This design was run with modified .lib files in place of the original ASAP7 PDK's. Gate delays, capacitances and power were changed (see the excerpt below), so these are not the results of the original ASAP7. The PDK's .lef, .gds and wire RC files are unchanged.

<file path="src/rtl/mem_port_arbiter.sv">
// mem_port_arbiter: shares the single mainMem port between the fetch (I) and memory-stage (D) requesters.
// Every access runs IDLE -> ISSUE -> RESP. A misaligned D request goes IDLE -> ERR and never touches memory.
module mem_port_arbiter #(
   parameter int unsigned MAX_D_STREAK = 4,
   parameter int unsigned ADDR_W       = 32
) (
   input  logic              clock,
   input  logic              reset,
   input  logic              i_req,
   input  logic [0:ADDR_W-1] i_addr,
   output logic              i_ack,
   output logic [0:ADDR_W-1] i_rdata,
   output logic              i_stall,
   input  logic              d_req,
   input  logic              d_wren,
   input  logic [0:ADDR_W-1] d_addr,
   input  logic [0:ADDR_W-1] d_wdata,
   output logic              d_ack,
   output logic [0:ADDR_W-1] d_rdata,
   output logic              d_err,
   output logic [0:ADDR_W-1] mem_addr,
   output logic [0:ADDR_W-1] mem_data_in,
   output logic [1:0]        mem_acc_size,
   output logic              mem_wren,
   output logic              mem_enable,
   input  logic              mem_busy,
   input  logic [0:ADDR_W-1] mem_data_out
);

   localparam int unsigned SW = (MAX_D_STREAK > 0) ? $clog2(MAX_D_STREAK + 1) : 1;
   localparam logic [SW-1:0] STREAK_MAX = SW'(MAX_D_STREAK);

   localparam logic [1:0] S_IDLE  = 2'd0;
   localparam logic [1:0] S_ISSUE = 2'd1;
   localparam logic [1:0] S_RESP  = 2'd2;
   localparam logic [1:0] S_ERR   = 2'd3;

   logic [1:0]        state_q, state_d;
   logic [SW-1:0]     streak_q, streak_d;
   logic              owner_d_q, owner_d_d;
   logic              wren_q, wren_d;
   logic [0:ADDR_W-1] addr_q, addr_d;
   logic [0:ADDR_W-1] wdata_q, wdata_d;
   logic [0:ADDR_W-1] i_rdata_q, i_rdata_d;
   logic [0:ADDR_W-1] d_rdata_q, d_rdata_d;
   logic              streak_full, d_misaligned, grant_i, grant_d;

   always_comb begin
      state_d      = state_q;
      streak_d     = streak_q;
      owner_d_d    = owner_d_q;
      wren_d       = wren_q;
      addr_d       = addr_q;
      wdata_d      = wdata_q;
      i_rdata_d    = i_rdata_q;
      d_rdata_d    = d_rdata_q;
      streak_full  = (streak_q == STREAK_MAX);
      d_misaligned = (d_addr[ADDR_W-2:ADDR_W-1] != 2'b00);
      // D normally wins; a waiting fetch is forced through once D has used up its streak
      grant_i      = i_req && (!d_req || streak_full);
      grant_d      = d_req && !grant_i;

      case (state_q)
         S_IDLE: begin
            if (grant_i) begin
               owner_d_d = 1'b0;
               wren_d    = 1'b0;
               addr_d    = i_addr;
               streak_d  = '0;
               state_d   = S_ISSUE;
            end else if (grant_d) begin
               if (i_req && !streak_full) begin
                  streak_d = streak_q + SW'(1);
               end
               if (d_misaligned) begin
                  state_d = S_ERR;
               end else begin
                  owner_d_d = 1'b1;
                  wren_d    = d_wren;
                  addr_d    = d_addr;
                  wdata_d   = d_wdata;
                  state_d   = S_ISSUE;
               end
            end
         end
         S_ISSUE: begin
            if (!mem_busy) begin
               state_d = S_RESP;
            end
         end
         S_RESP: begin
            if (!wren_q) begin
               if (owner_d_q) begin
                  d_rdata_d = mem_data_out;
               end else begin
                  i_rdata_d = mem_data_out;
               end
            end
            state_d = S_IDLE;
         end
         S_ERR: begin
            state_d = S_IDLE;
         end
         default: begin
            state_d = S_IDLE;
         end
      endcase
   end

   always_ff @(posedge clock) begin
      if (reset) begin
         state_q   <= S_IDLE;
         streak_q  <= '0;
         owner_d_q <= 1'b0;
         wren_q    <= 1'b0;
         addr_q    <= '0;
         wdata_q   <= '0;
         i_rdata_q <= '0;
         d_rdata_q <= '0;
      end else begin
         state_q   <= state_d;
         streak_q  <= streak_d;
         owner_d_q <= owner_d_d;
         wren_q    <= wren_d;
         addr_q    <= addr_d;
         wdata_q   <= wdata_d;
         i_rdata_q <= i_rdata_d;
         d_rdata_q <= d_rdata_d;
      end
   end

   // Read data arrives in the RESP cycle, so it is forwarded alongside the ack and held afterwards
   assign i_ack        = (state_q == S_RESP) && !owner_d_q;
   assign d_ack        = (state_q == S_RESP) && owner_d_q;
   assign d_err        = (state_q == S_ERR);
   assign i_rdata      = i_ack ? mem_data_out : i_rdata_q;
   assign d_rdata      = (d_ack && !wren_q) ? mem_data_out : d_rdata_q;
   assign i_stall      = i_req & ~i_ack;
   assign mem_enable   = (state_q == S_ISSUE);
   assign mem_wren     = (state_q == S_ISSUE) && wren_q;
   assign mem_addr     = addr_q;
   assign mem_data_in  = wdata_q;
   assign mem_acc_size = 2'b00;

endmodule

</file>
<file path="config.mk">
export PLATFORM = asap7
export DESIGN_NAME = mem_port_arbiter
export DESIGN_NICKNAME = d
export VERILOG_FILES = /design/src/rtl/mem_port_arbiter.sv
export SDC_FILE = /design/constraint.sdc
export NUM_CORES = 1
export LEC_CHECK = 0
export ABC_AREA = 1
export BC_NLDM_LIB_FILES = /design/modified/asap7sc7p5t_AO_RVT_FF_nldm_211120.lib /design/modified/asap7sc7p5t_INVBUF_RVT_FF_nldm_220122.lib /design/modified/asap7sc7p5t_OA_RVT_FF_nldm_211120.lib /design/modified/asap7sc7p5t_SIMPLE_RVT_FF_nldm_211120.lib /design/modified/asap7sc7p5t_SEQ_RVT_FF_nldm_220123.lib
export BUFFER_PORTS_ARGS = -buffer_cell BUFx2_ASAP7_75t_R
export CELL_PAD_IN_SITES_DETAIL_PLACEMENT = 1
export CELL_PAD_IN_SITES_GLOBAL_PLACEMENT = 1
export CORE_ASPECT_RATIO = 1.5
export CORE_UTILIZATION = 42
export CORNER = BC
export CTS_CLUSTER_DIAMETER = 8
export DETAILED_ROUTE_END_ITERATION = 16
export PLACE_DENSITY_LB_ADDON = 0.1
export SLEW_MARGIN = 40
export SYNTH_ARGS = -nofsm -noshare
export SYNTH_HDL_FRONTEND = slang
export SYNTH_SLANG_ARGS = --single-unit
</file>
<file path="constraint.sdc">
# times in ps, capacitances in fF
create_clock -name clock -period 890 [get_ports clock]
set_clock_uncertainty 10 [all_clocks]
set_input_delay 178 -clock clock [delete_from_list [all_inputs] [get_ports clock]]
set_output_delay 178 -clock clock [all_outputs]
set_load 2 [all_outputs]
</file>
<file path="asap7_excerpts/config.mk">
# Some lines of asap7/config.mk
# A value set with ?= is a default, which the design's own settings replace.
export DONT_USE_CELLS          = *x1p*_ASAP7* *xp*_ASAP7*
export DONT_USE_CELLS          += SDF* ICG*
export MIN_ROUTING_LAYER       ?= M2
export MIN_CLK_ROUTING_LAYER   ?= M4
export MAX_ROUTING_LAYER       ?= M7
</file>
<file path="asap7_excerpts/tech.lef">
# Some lines of asap7/lef/asap7_tech_1x_201209.lef
LAYER M2
  TYPE ROUTING ;
  DIRECTION HORIZONTAL ;
  WIDTH 0.018 ;
  PITCH 0.045 0.036 ;
END M2
LAYER M3
  TYPE ROUTING ;
  DIRECTION VERTICAL ;
  PITCH 0.036 ;
  WIDTH 0.018 ;
END M3
LAYER M4
  TYPE ROUTING ;
  DIRECTION HORIZONTAL ;
  PITCH 0.048 ;
  WIDTH 0.024 ;
END M4
LAYER M5
  TYPE ROUTING ;
  DIRECTION VERTICAL ;
  PITCH 0.048 ;
  WIDTH 0.024 ;
END M5
LAYER M6
  TYPE ROUTING ;
  DIRECTION HORIZONTAL ;
  PITCH 0.064 ;
  WIDTH 0.032 ;
END M6
LAYER M7
  TYPE ROUTING ;
  DIRECTION VERTICAL ;
  PITCH 0.064 ;
  WIDTH 0.032 ;
  TYPE ROUTING ;
  DIRECTION VERTICAL ;
END M7
# Some lines of asap7/lef/asap7sc7p5t_28_R_1x_220121a.lef
SITE asap7sc7p5t
  CLASS CORE ;
  SIZE 0.054 BY 0.270 ;
END asap7sc7p5t
</file>
<file path="asap7_excerpts/setRC.tcl">
# Some lines of asap7/setRC.tcl
# kohm/um and fF/um, for estimates until the routed wires are extracted.
set_layer_rc -layer M2 -resistance 4.62311E-02 -capacitance 1.84542E-01
set_layer_rc -layer M3 -resistance 3.63251E-02 -capacitance 1.53955E-01
set_layer_rc -layer M4 -resistance 2.03083E-02 -capacitance 1.89434E-01
set_layer_rc -layer M5 -resistance 1.93005E-02 -capacitance 1.71593E-01
set_layer_rc -layer M6 -resistance 1.18619E-02 -capacitance 1.76146E-01
set_layer_rc -layer M7 -resistance 1.25311E-02 -capacitance 1.47030E-01
set_wire_rc -signal -resistance 3.23151E-02 -capacitance 1.73323E-01
set_wire_rc -clock -resistance 5.13971E-02 -capacitance 1.44549E-01
</file>
<file path="asap7_excerpts/modified/cells.lib">
/* modified .lib: these are not the original PDK's values */
/* An excerpt, not the whole library; the values are the modified ones that the flow read. It holds,
   for a selection of cell families, the type with the most total area after synthesis. It also
   covers part of the worst setup path after synthesis. Some of that path's arcs have their delay
   table, with only the index points near the path's slews and loads. Where several tables fit an
   arc's edges, the slowest sets its delay; tables that set no delay on this path are left out. The
   other tables are samples, cut to their first index points. Units and nominal conditions, the same
   in each file, are given once. Everything else is left out. */
/* /design/modified/asap7sc7p5t_AO_RVT_FF_nldm_211120.lib (modified) */
library (asap7sc7p5t_AO_RVT_FF_nldm_211120) {
  delay_model : table_lookup;
  capacitive_load_unit (1,ff);
  leakage_power_unit : "1pW";
  time_unit : "1ps";
  voltage_unit : "1V";
  input_threshold_pct_fall : 50;
  input_threshold_pct_rise : 50;
  nom_voltage : 0.77;
  output_threshold_pct_fall : 50;
  output_threshold_pct_rise : 50;
  slew_lower_threshold_pct_fall : 10;
  slew_lower_threshold_pct_rise : 10;
  slew_upper_threshold_pct_fall : 90;
  slew_upper_threshold_pct_rise : 90;
  lu_table_template (delay_template_7x7_x1) {
    variable_1 : input_net_transition;
    variable_2 : total_output_net_capacitance;
  }
  power_lut_template (power_template_7x7_x1) {
    variable_1 : input_transition_time;
    variable_2 : total_output_net_capacitance;
  }
  cell (AOI21x1_ASAP7_75t_R) {
    area : 0.11664;
    leakage_power () {
      value : 63.0182;
    }
    pin (Y) {
      direction : output;
      function : "(!A1 * !B) + (!A2 * !B)";
      max_capacitance : 23.04;
      timing () {
        related_pin : "A1";
        timing_sense : negative_unate;
        timing_type : combinational;
        cell_rise (delay_template_7x7_x1) {
          index_1 ("5, 10, 20");
          index_2 ("0.36, 0.72");
          values ( \
            "10.683, 12.5378", \
            "12.3659, 14.428", \
            "14.6685, 17.0429" \
          );
        }
      }
      internal_power () {
        related_pin : "B";
        when : "(!A1 * !A2)";
        rise_power (power_template_7x7_x1) {
          index_1 ("5, 10, 20");
          index_2 ("0.36, 0.72, 1.44");
          values ( \
            "0.272832, 0.276849, 0.281024", \
            "0.268241, 0.270469, 0.2744", \
            "0.271806, 0.272604, 0.274034" \
          );
        }
      }
    }
    pin (A1) {
      direction : input;
      capacitance : 1.30178;
      rise_capacitance : 1.28444;
      fall_capacitance : 1.30178;
    }
    pin (A2) {
      direction : input;
      capacitance : 1.14426;
      rise_capacitance : 1.14328;
      fall_capacitance : 1.14426;
    }
    pin (B) {
      direction : input;
      capacitance : 1.3037;
      rise_capacitance : 1.3037;
      fall_capacitance : 1.30109;
    }
  }
}
/* /design/modified/asap7sc7p5t_INVBUF_RVT_FF_nldm_220122.lib (modified) */
library (asap7sc7p5t_INVBUF_RVT_FF_nldm_211120) {
  lu_table_template (delay_template_7x7_x1) {
    variable_1 : input_net_transition;
    variable_2 : total_output_net_capacitance;
  }
  cell (BUFx2_ASAP7_75t_R) {
    area : 0.0729;
    leakage_power () {
      value : 36.531;
    }
    pin (Y) {
      direction : output;
      function : "A";
      max_capacitance : 92.16;
    }
    pin (A) {
      direction : input;
      capacitance : 0.525108;
      rise_capacitance : 0.525108;
      fall_capacitance : 0.524802;
    }
  }
  cell (BUFx3_ASAP7_75t_R) {
    area : 0.08748;
    pin (Y) {
      direction : output;
      function : "A";
      max_capacitance : 92.16;
      timing () {
        related_pin : "A";
        timing_sense : positive_unate;
        timing_type : combinational;
        cell_rise (delay_template_7x7_x1) {
          index_1 ("5, 10, 20, 40");
          index_2 ("2.88, 5.76, 11.52");
          values ( \
            "16.4557, 20.0489, 26.6392", \
            "18.3242, 21.9039, 28.4847", \
            "21.6938, 25.2891, 31.8165", \
            "26.1993, 29.835, 36.477" \
          );
        }
      }
    }
    pin (A) {
      direction : input;
      capacitance : 0.631097;
      rise_capacitance : 0.630963;
      fall_capacitance : 0.631097;
    }
  }
  cell (INVx1_ASAP7_75t_R) {
    area : 0.04374;
    leakage_power () {
      value : 18.5912;
    }
    pin (Y) {
      direction : output;
      function : "!A";
      max_capacitance : 46.08;
    }
    pin (A) {
      direction : input;
      capacitance : 0.711065;
      rise_capacitance : 0.711025;
      fall_capacitance : 0.711065;
    }
  }
  cell (INVx3_ASAP7_75t_R) {
    area : 0.0729;
    pin (Y) {
      direction : output;
      function : "!A";
      max_capacitance : 92.16;
      timing () {
        related_pin : "A";
        timing_sense : negative_unate;
        timing_type : combinational;
        cell_rise (delay_template_7x7_x1) {
          index_1 ("10, 20");
          index_2 ("2.88, 5.76");
          values ( \
            "14.85, 20.4044", \
            "19.415, 26.701" \
          );
        }
      }
    }
    pin (A) {
      direction : input;
      capacitance : 2.03783;
      rise_capacitance : 2.03702;
      fall_capacitance : 2.03783;
    }
  }
}
/* /design/modified/asap7sc7p5t_OA_RVT_FF_nldm_211120.lib (modified) */
library (asap7sc7p5t_OA_RVT_FF_nldm_211120) {
  lu_table_template (delay_template_7x7_x1) {
    variable_1 : input_net_transition;
    variable_2 : total_output_net_capacitance;
  }
  power_lut_template (power_template_7x7_x1) {
    variable_1 : input_transition_time;
    variable_2 : total_output_net_capacitance;
  }
  cell (OA21x2_ASAP7_75t_R) {
    area : 0.10206;
    pin (Y) {
      direction : output;
      function : "(A1 * B) + (A2 * B)";
      max_capacitance : 92.16;
      timing () {
        related_pin : "B";
        timing_sense : positive_unate;
        timing_type : combinational;
        when : "(A1 * !A2)";
        cell_rise (delay_template_7x7_x1) {
          index_1 ("20, 40");
          index_2 ("1.44, 2.88, 5.76");
          values ( \
            "26.6936, 30.283, 36.4623", \
            "30.6153, 34.2984, 40.5698" \
          );
        }
      }
    }
    pin (A1) {
      direction : input;
      capacitance : 0.469951;
      rise_capacitance : 0.463691;
      fall_capacitance : 0.469951;
    }
    pin (A2) {
      direction : input;
      capacitance : 0.492852;
      rise_capacitance : 0.492852;
      fall_capacitance : 0.4928;
    }
    pin (B) {
      direction : input;
      capacitance : 0.483604;
      rise_capacitance : 0.483604;
      fall_capacitance : 0.478232;
    }
  }
  cell (OAI21x1_ASAP7_75t_R) {
    area : 0.11664;
    leakage_power () {
      value : 64.1022;
    }
    pin (Y) {
      direction : output;
      function : "(!A1 * !A2) + (!B)";
      max_capacitance : 46.08;
      internal_power () {
        related_pin : "B";
        when : "(!A1 * A2)";
        rise_power (power_template_7x7_x1) {
          index_1 ("5, 10, 20");
          index_2 ("0.72, 1.44");
          values ( \
            "0.367631, 0.37474", \
            "0.359115, 0.363404", \
            "0.359217, 0.362472" \
          );
        }
      }
    }
    pin (A1) {
      direction : input;
      capacitance : 0.9418;
      rise_capacitance : 0.9418;
      fall_capacitance : 0.930939;
    }
    pin (A2) {
      direction : input;
      capacitance : 0.819979;
      rise_capacitance : 0.818984;
      fall_capacitance : 0.819979;
    }
    pin (B) {
      direction : input;
      capacitance : 1.04796;
      rise_capacitance : 1.04749;
      fall_capacitance : 1.04796;
    }
  }
}
/* /design/modified/asap7sc7p5t_SIMPLE_RVT_FF_nldm_211120.lib (modified) */
library (asap7sc7p5t_SIMPLE_RVT_FF_nldm_250407) {
  lu_table_template (delay_template_7x7) {
    variable_1 : input_net_transition;
    variable_2 : total_output_net_capacitance;
  }
  cell (AND2x2_ASAP7_75t_R) {
    area : 0.08748;
    cell_leakage_power : 44.7809;
    leakage_power () {
      value : 44.7809;
    }
    pin (Y) {
      direction : output;
      function : "(A * B)";
      max_capacitance : 92.16;
    }
    pin (A) {
      direction : input;
      capacitance : 0.565527;
      rise_capacitance : 0.565527;
      fall_capacitance : 0.554236;
    }
    pin (B) {
      direction : input;
      capacitance : 0.577011;
      rise_capacitance : 0.576139;
      fall_capacitance : 0.577011;
    }
  }
  cell (AND3x1_ASAP7_75t_R) {
    area : 0.08748;
    pin (Y) {
      direction : output;
      function : "(A * B * C)";
      max_capacitance : 46.08;
      timing () {
        related_pin : "A";
        timing_sense : positive_unate;
        timing_type : combinational;
        cell_rise (delay_template_7x7) {
          index_1 ("20, 40, 80");
          index_2 ("0.72, 1.44, 2.88");
          values ( \
            "27.1898, 30.7588, 36.8649", \
            "31.8659, 35.4707, 41.7342", \
            "38.4892, 42.1311, 48.3285" \
          );
        }
      }
    }
    pin (A) {
      direction : input;
      capacitance : 0.653322;
      rise_capacitance : 0.652422;
      fall_capacitance : 0.653322;
    }
    pin (B) {
      direction : input;
      capacitance : 0.612447;
      rise_capacitance : 0.612447;
      fall_capacitance : 0.601276;
    }
    pin (C) {
      direction : input;
      capacitance : 0.645417;
      rise_capacitance : 0.645417;
      fall_capacitance : 0.633478;
    }
  }
  cell (NAND2x1_ASAP7_75t_R) {
    area : 0.08748;
    cell_leakage_power : 48.195;
    leakage_power () {
      value : 48.195;
    }
    pin (Y) {
      direction : output;
      function : "(!A) + (!B)";
      max_capacitance : 46.08;
      timing () {
        related_pin : "B";
        timing_sense : negative_unate;
        timing_type : combinational;
        cell_rise (delay_template_7x7) {
          index_1 ("20, 40, 80");
          index_2 ("0.72, 1.44");
          values ( \
            "16.0739, 20.544", \
            "21.3275, 27.184", \
            "29.1994, 36.9107" \
          );
        }
      }
    }
    pin (A) {
      direction : input;
      capacitance : 1.08977;
      rise_capacitance : 1.08977;
      fall_capacitance : 1.05576;
    }
    pin (B) {
      direction : input;
      capacitance : 1.09136;
      rise_capacitance : 1.08973;
      fall_capacitance : 1.09136;
    }
  }
  cell (NOR2x1_ASAP7_75t_R) {
    area : 0.08748;
    cell_leakage_power : 27.065;
    leakage_power () {
      value : 27.065;
    }
    pin (Y) {
      direction : output;
      function : "(!A * !B)";
      max_capacitance : 46.08;
      timing () {
        related_pin : "A";
        timing_sense : negative_unate;
        timing_type : combinational;
        cell_rise (delay_template_7x7) {
          index_1 ("5, 10");
          index_2 ("0.72, 1.44");
          values ( \
            "11.6695, 14.9185", \
            "13.7656, 17.1183" \
          );
        }
      }
    }
    pin (A) {
      direction : input;
      capacitance : 1.24196;
      rise_capacitance : 1.20013;
      fall_capacitance : 1.24196;
    }
    pin (B) {
      direction : input;
      capacitance : 1.25878;
      rise_capacitance : 1.25878;
      fall_capacitance : 1.25654;
    }
  }
  cell (OR4x1_ASAP7_75t_R) {
    area : 0.10206;
    cell_leakage_power : 43.0228;
    leakage_power () {
      value : 43.0228;
    }
    pin (Y) {
      direction : output;
      function : "(A) + (B) + (C) + (D)";
      max_capacitance : 46.08;
      timing () {
        related_pin : "A";
        timing_sense : positive_unate;
        timing_type : combinational;
        cell_rise (delay_template_7x7) {
          index_1 ("5, 10, 20");
          index_2 ("0.72, 1.44");
          values ( \
            "12.1836, 14.6992", \
            "13.9244, 16.4431", \
            "16.3241, 18.8929" \
          );
        }
      }
    }
    pin (A) {
      direction : input;
      capacitance : 0.56496;
      rise_capacitance : 0.56496;
      fall_capacitance : 0.563627;
    }
    pin (B) {
      direction : input;
      capacitance : 0.527735;
      rise_capacitance : 0.517844;
      fall_capacitance : 0.527735;
    }
    pin (C) {
      direction : input;
      capacitance : 0.526607;
      rise_capacitance : 0.515713;
      fall_capacitance : 0.526607;
    }
    pin (D) {
      direction : input;
      capacitance : 0.542181;
      rise_capacitance : 0.530336;
      fall_capacitance : 0.542181;
    }
  }
  cell (TIELOx1_ASAP7_75t_R) {
    area : 0.04374;
    cell_leakage_power : 0.988319;
    leakage_power () {
      value : 0.988319;
    }
    pin (L) {
      direction : output;
      function : "0";
    }
  }
  cell (XOR2x2_ASAP7_75t_R) {
    area : 0.16038;
    cell_leakage_power : 63.088;
    leakage_power () {
      value : 63.088;
    }
    pin (Y) {
      direction : output;
      function : "(A * !B) + (!A * B)";
      max_capacitance : 92.16;
      timing () {
        related_pin : "A";
        timing_sense : non_unate;
        timing_type : combinational;
        cell_rise (delay_template_7x7) {
          index_1 ("5, 10");
          index_2 ("1.44, 2.88, 5.76");
          values ( \
            "32.8593, 36.5368, 42.797", \
            "34.9465, 38.6299, 44.8889" \
          );
        }
      }
    }
    pin (A) {
      direction : input;
      capacitance : 1.09541;
      rise_capacitance : 1.01059;
      fall_capacitance : 1.09541;
    }
    pin (B) {
      direction : input;
      capacitance : 1.18991;
      rise_capacitance : 1.18991;
      fall_capacitance : 1.18272;
    }
  }
}
/* /design/modified/asap7sc7p5t_SEQ_RVT_FF_nldm_220123.lib (modified) */
library (asap7sc7p5t_SEQ_RVT_FF_nldm_220123) {
  lu_table_template (delay_template_7x7) {
    variable_1 : input_net_transition;
    variable_2 : total_output_net_capacitance;
  }
  power_lut_template (passive_power_template_7x1) {
    variable_1 : input_transition_time;
  }
  cell (DFFHQNx1_ASAP7_75t_R) {
    area : 0.2916;
    leakage_power () {
      value : 76.856;
    }
    pin (QN) {
      direction : output;
      function : "IQN";
      max_capacitance : 46.08;
      timing () {
        related_pin : "CLK";
        timing_sense : non_unate;
        timing_type : rising_edge;
        cell_fall (delay_template_7x7) {
          index_1 ("5, 10");
          index_2 ("0.72, 1.44");
          values ( \
            "43.8206, 48.673", \
            "45.8946, 50.7513" \
          );
        }
      }
    }
    pin (CLK) {
      direction : input;
      capacitance : 0.50113;
      rise_capacitance : 0.496751;
      fall_capacitance : 0.50113;
      internal_power () {
        when : "(!D * !QN)";
        fall_power (passive_power_template_7x1) {
          index_1 ("5, 10");
          values ( \
            "0.788333, 0.78197" \
          );
        }
      }
    }
    pin (D) {
      direction : input;
      capacitance : 0.596496;
      rise_capacitance : 0.596496;
      fall_capacitance : 0.594486;
    }
    ff (IQN,IQNN) {
      clocked_on : "CLK";
      next_state : "!D";
    }
  }
}
</file>
# results with the modified .lib
# The excerpt's cells in the synthesized netlist
# cell n area_um2
set synth_cells_by_type {}
lappend synth_cells_by_type {DFFHQNx1 135 39.366}
lappend synth_cells_by_type {OAI21x1 164 19.129}
lappend synth_cells_by_type {AOI21x1 67 7.815}
lappend synth_cells_by_type {OA21x2 64 6.532}
lappend synth_cells_by_type {NAND2x1 70 6.124}
lappend synth_cells_by_type {NOR2x1 70 6.124}
lappend synth_cells_by_type {BUFx2 79 5.759}
lappend synth_cells_by_type {INVx1 106 4.636}
lappend synth_cells_by_type {AND2x2 36 3.149}
lappend synth_cells_by_type {BUFx3 14 1.225}
lappend synth_cells_by_type {AND3x1 6 0.525}
lappend synth_cells_by_type {XOR2x2 2 0.321}
lappend synth_cells_by_type {OR4x1 2 0.204}
lappend synth_cells_by_type {INVx3 1 0.073}
lappend synth_cells_by_type {TIELOx1 1 0.044}
lappend synth_cells_by_type {{types not in the excerpt (6)} 12 1.210}
lappend synth_cells_by_type {total 829 102.235}

# Worst setup path after synthesis, arc by arc
# Ideal clock, no wire load.
dict set report synth_launch {
  kind {reg-to-output}
  launch_clock_arrival_ps 0.0
}
# cell pins edge_in_out input_slew_ps load_fF arc_delay_ps out_arrival_ps
set synth_arcs {}
lappend synth_arcs {DFFHQNx1 {CLK to QN} {rise to fall} 0.0 0.63 41.1 41.1}
lappend synth_arcs {BUFx3 {A to Y} {fall to fall} 16.8 6.27 25.6 66.7}
lappend synth_arcs {INVx3 {A to Y} {fall to rise} 17.0 3.57 19.7 86.4}
lappend synth_arcs {AND3x1 {A to Y} {rise to rise} 24.0 0.63 27.7 114.1}
lappend synth_arcs {BUFx3 {A to Y} {rise to rise} 12.5 5.61 22.6 136.6}
lappend synth_arcs {INVx2 {A to Y} {rise to fall} 17.9 1.16 12.7 149.4}
lappend synth_arcs {BUFx3 {A to Y} {fall to fall} 14.6 8.29 26.8 176.2}
lappend synth_arcs {BUFx3 {A to Y} {fall to fall} 21.0 10.91 31.9 208.1}
lappend synth_arcs {NAND2x1 {B to Y} {fall to rise} 26.2 0.48 16.1 224.2}
lappend synth_arcs {OA21x2 {B to Y} {rise to rise} 21.8 2.00 28.4 252.6}
dict set report synth_capture {
  t_arrival_ps 252.6
  required_ps 702.0
  path_slack_ps 449.4
}

# results with the modified .lib
==> impl_metrics.toml <==
[global_route]
grt.overflow.total = 0
grt_pass1_wl_mm = 3.618
grt_max_degree = 66
grt_pass1_vias = 7270
grt.total_usage_pct = 9.134

[sta]
slew_headroom_pct = 43.72
fin_hold_ws_ps = 45.47
rsz0062_at_grt = "no"
period_share_pct = 70.86
tightestPinTransition_ps = 180.1
final-setup-viol-count = 0
timing.setup.tns_ps = 0
max_freq_mhz = 1586
post-route-min-period_ps = 630.7
finalHoldViolCount = 0
maxSlewViolCount = 0

[drt]
drt-total-wl_mm = 2.243
drtPass1Iterations = 3
vias_per_cell = 6.076
drc = 0
wire_per_inst_um = 1.883
vias = 7236
wl_m3_mm = 1.039
wl_m2_um = 778
drt_iter0_markers = 41
drtAntennaViolNets = 0
m4WireLength_um = 245

[floorplanning]
row_count = 70
core_sq_um = 239.8
io_pins = 270
dieArea_sq_um = 311.1
chipHeight_um = 21.11
start_util_pct = 42.63
die_w_um = 14.74

[clock_network]
clk_pin_slew_ps = 14
clock_latency_ps = 75
postCtsSetupRepairBufs = 0
clock-sinks = 135
htree_levels = 4
post_cts_resized = 0
cts_hold_buf = 0
root_buffer = "BUFx4"
cts_tree = "done"
cts_buffer_depth = 2
cts_buffers = 17

[synthesis]
ys_ff_latch = 135
synthCells = 829
ys_types = 21
synth-warning-count = 1
synth_area_sq_um = 102.2
avgSynthCellArea_sq_um = 0.1233
ys_seq_area_share_pct = 38.51

[pwr]
p_leak_nw = 40.74
power.density_nw_per_um2 = 5647
p_int_mw = 0.5248
power_frac_clock_pct = 36.8
vdd_ir_drop_max_uv = 1623
combPwrFrac_pct = 22.9
power_frac_seq_pct = 40.3
switching_share_pct = 27.00
p_sw_mw = 0.1942

[finish]
layout_common_cells = "BUFx2 (267), OAI21x1 (164), DFFHQNx1 (135)"
final_common_cell = "BUFx2"
num-nets-final = 1172
syn_to_final_growth_pct = 24.54
num-fill-cells = 1808
drive_gt1_share_pct = 40.72
diodes = 0

[placement]
port_buffers = 267
gp_congestion = 0.5464
hpwl_mm = 1.809

[min_path]
holdPathStages = 1
hold_path.class = "reg -> reg"

[job]
max-cap-violations = 0

[critical_path]
path_buf_inv = 4
critical_path.max_stage_delay_ps = 77
critPathSlowestCell = "DFFHQNx1"
cp.required_ps = 702
path_common_cell = "INVx3"
worstSetupPathType = "reg -> out"
cp.depth = 7
crit_path_end_kind = "output pin"
cp.arrival_ps = 443
cp_cell_sequence = "INVx3 > AND3x1 > INVx3 > BUFx3 > NAND2x1 > OA21x2 > BUFx2"
reg2regPathDepth = 6
cp_top_family = "buffers and inverters"
start_kind = "flop"
crit_fanout = 65

[status]
status = "finished clean"
==> flip-flops by register name, summed over array words and instances, names as in the netlist <==
register / cells
d_rdata_q: 32
i_rdata_q: 32
mem_addr: 32
mem_data_in: 32
owner_d_q: 1
state_q: 2
streak_q: 3
wren_q: 1
==> synth_stat cells <==
library cell  instances  area share [%]
NOR2x1               70             6.0
XOR2x2                2            0.31
BUFx2                79             5.6
DFFHQNx1            135              39
NAND2x1              70             6.0
BUFx6f                1            0.14
INVx2                 3            0.17
OR4x1                 2            0.20
INVx1               106             4.5
OAI21x1             164              19
AND4x1                1            0.10
NAND2x2               3            0.43
OA21x2               64             6.4
AOI21x1              67             7.6
AO21x1                3            0.26
AND3x1                6            0.51
BUFx3                14             1.2
OR2x2                 1           0.086
INVx3                 1           0.071
AND2x2               36             3.1
TIELOx1               1           0.043
==> power groups by stage <==
stage               logic [mW]  registers (mW)  clock network, mW
floorplan                0.117           0.296                  0
global placement         0.165           0.298                  0
detailed placement       0.167           0.298                  0
CTS                      0.167           0.290              0.269
global route             0.175           0.290              0.276
finish                   0.165           0.290              0.265
==> per-layer routing <==
metal | vias to the layer above | part of all wire, % | global-route usage (%)
M1 | 3019 | - | -
M2 | 3682 | 35 | 17.45
M3 | 363 | 46 | 17.43
M4 | 170 | 11 | 5.345
M5 | 2 | 8.0 | 4.945
M6 | 0 | 0 | 0
M7 | - | 0 | 0
==> path summary, 6_finish.rpt <==
kind	start	end	slack, ps
max reg2reg	state_q[1]$_SDFFE_PP0P_	i_rdata_q[4]$_SDFFE_PP0P_	480
min reg2reg	mem_data_in[21]$_SDFFE_PP0P_	mem_data_in[21]$_SDFFE_PP0P_	45
max	state_q[1]$_SDFFE_PP0P_	i_rdata[3]	259
min	mem_data_in[21]$_SDFFE_PP0P_	mem_data_in[21]$_SDFFE_PP0P_	45
==> layout make-up <==
| cell class | count | area [sq um] | share of cell area [%] |
|---|---|---|---|
| Clock buffer | 23 | 5.030 | 3.951 |
| Clock inverter | 9 | 0.6415 | 0.5038 |
| Inverter | 110 | 4.972 | 3.905 |
| Multi-Input combinational cell | 489 | 50.83 | 39.92 |
| Sequential cell | 135 | 39.37 | 30.92 |
| Tap cell | 140 | 4.082 | 3.206 |
| Tie cell | 2 | 0.08748 | 0.06870 |
| Timing Repair Buffer | 283 | 22.32 | 17.53 |
==> kinds of logic (layout without fill, tap and decap cells) <==
kind of cell / Yosys count / in the layout / synth area share (%)
flops: 135 / 135 / 38.51
simple gates: 189 / 189 / 16.39
buf+inv: 204 / 425 / 11.75
compound gates: 298 / 298 / 33.00
xor+xnor: 2 / 2 / 0.3137
other cells: 1 / 2 / 0.04278
==> through the flow <==
step / power [mW] / cells / worst slack (ps) / utilization [%] / area, sq um
floorplan: 0.4137 / 830 / 449.4 / - / 102.3
global placement: 0.4631 / 1150 / 340.0 / 49.78 / 119.4
detailed placement: 0.4649 / 1159 / 353.5 / 50.72 / 121.7
CTS: 0.7257 / 1191 / 269.6 / 53.09 / 127.3
global route: 0.7409 / 1191 / 236.4 / 53.09 / 127.3
finish: 0.7191 / 1191 / 259.3 / 53.09 / 127.3
(Power assumes the default switching activity.)
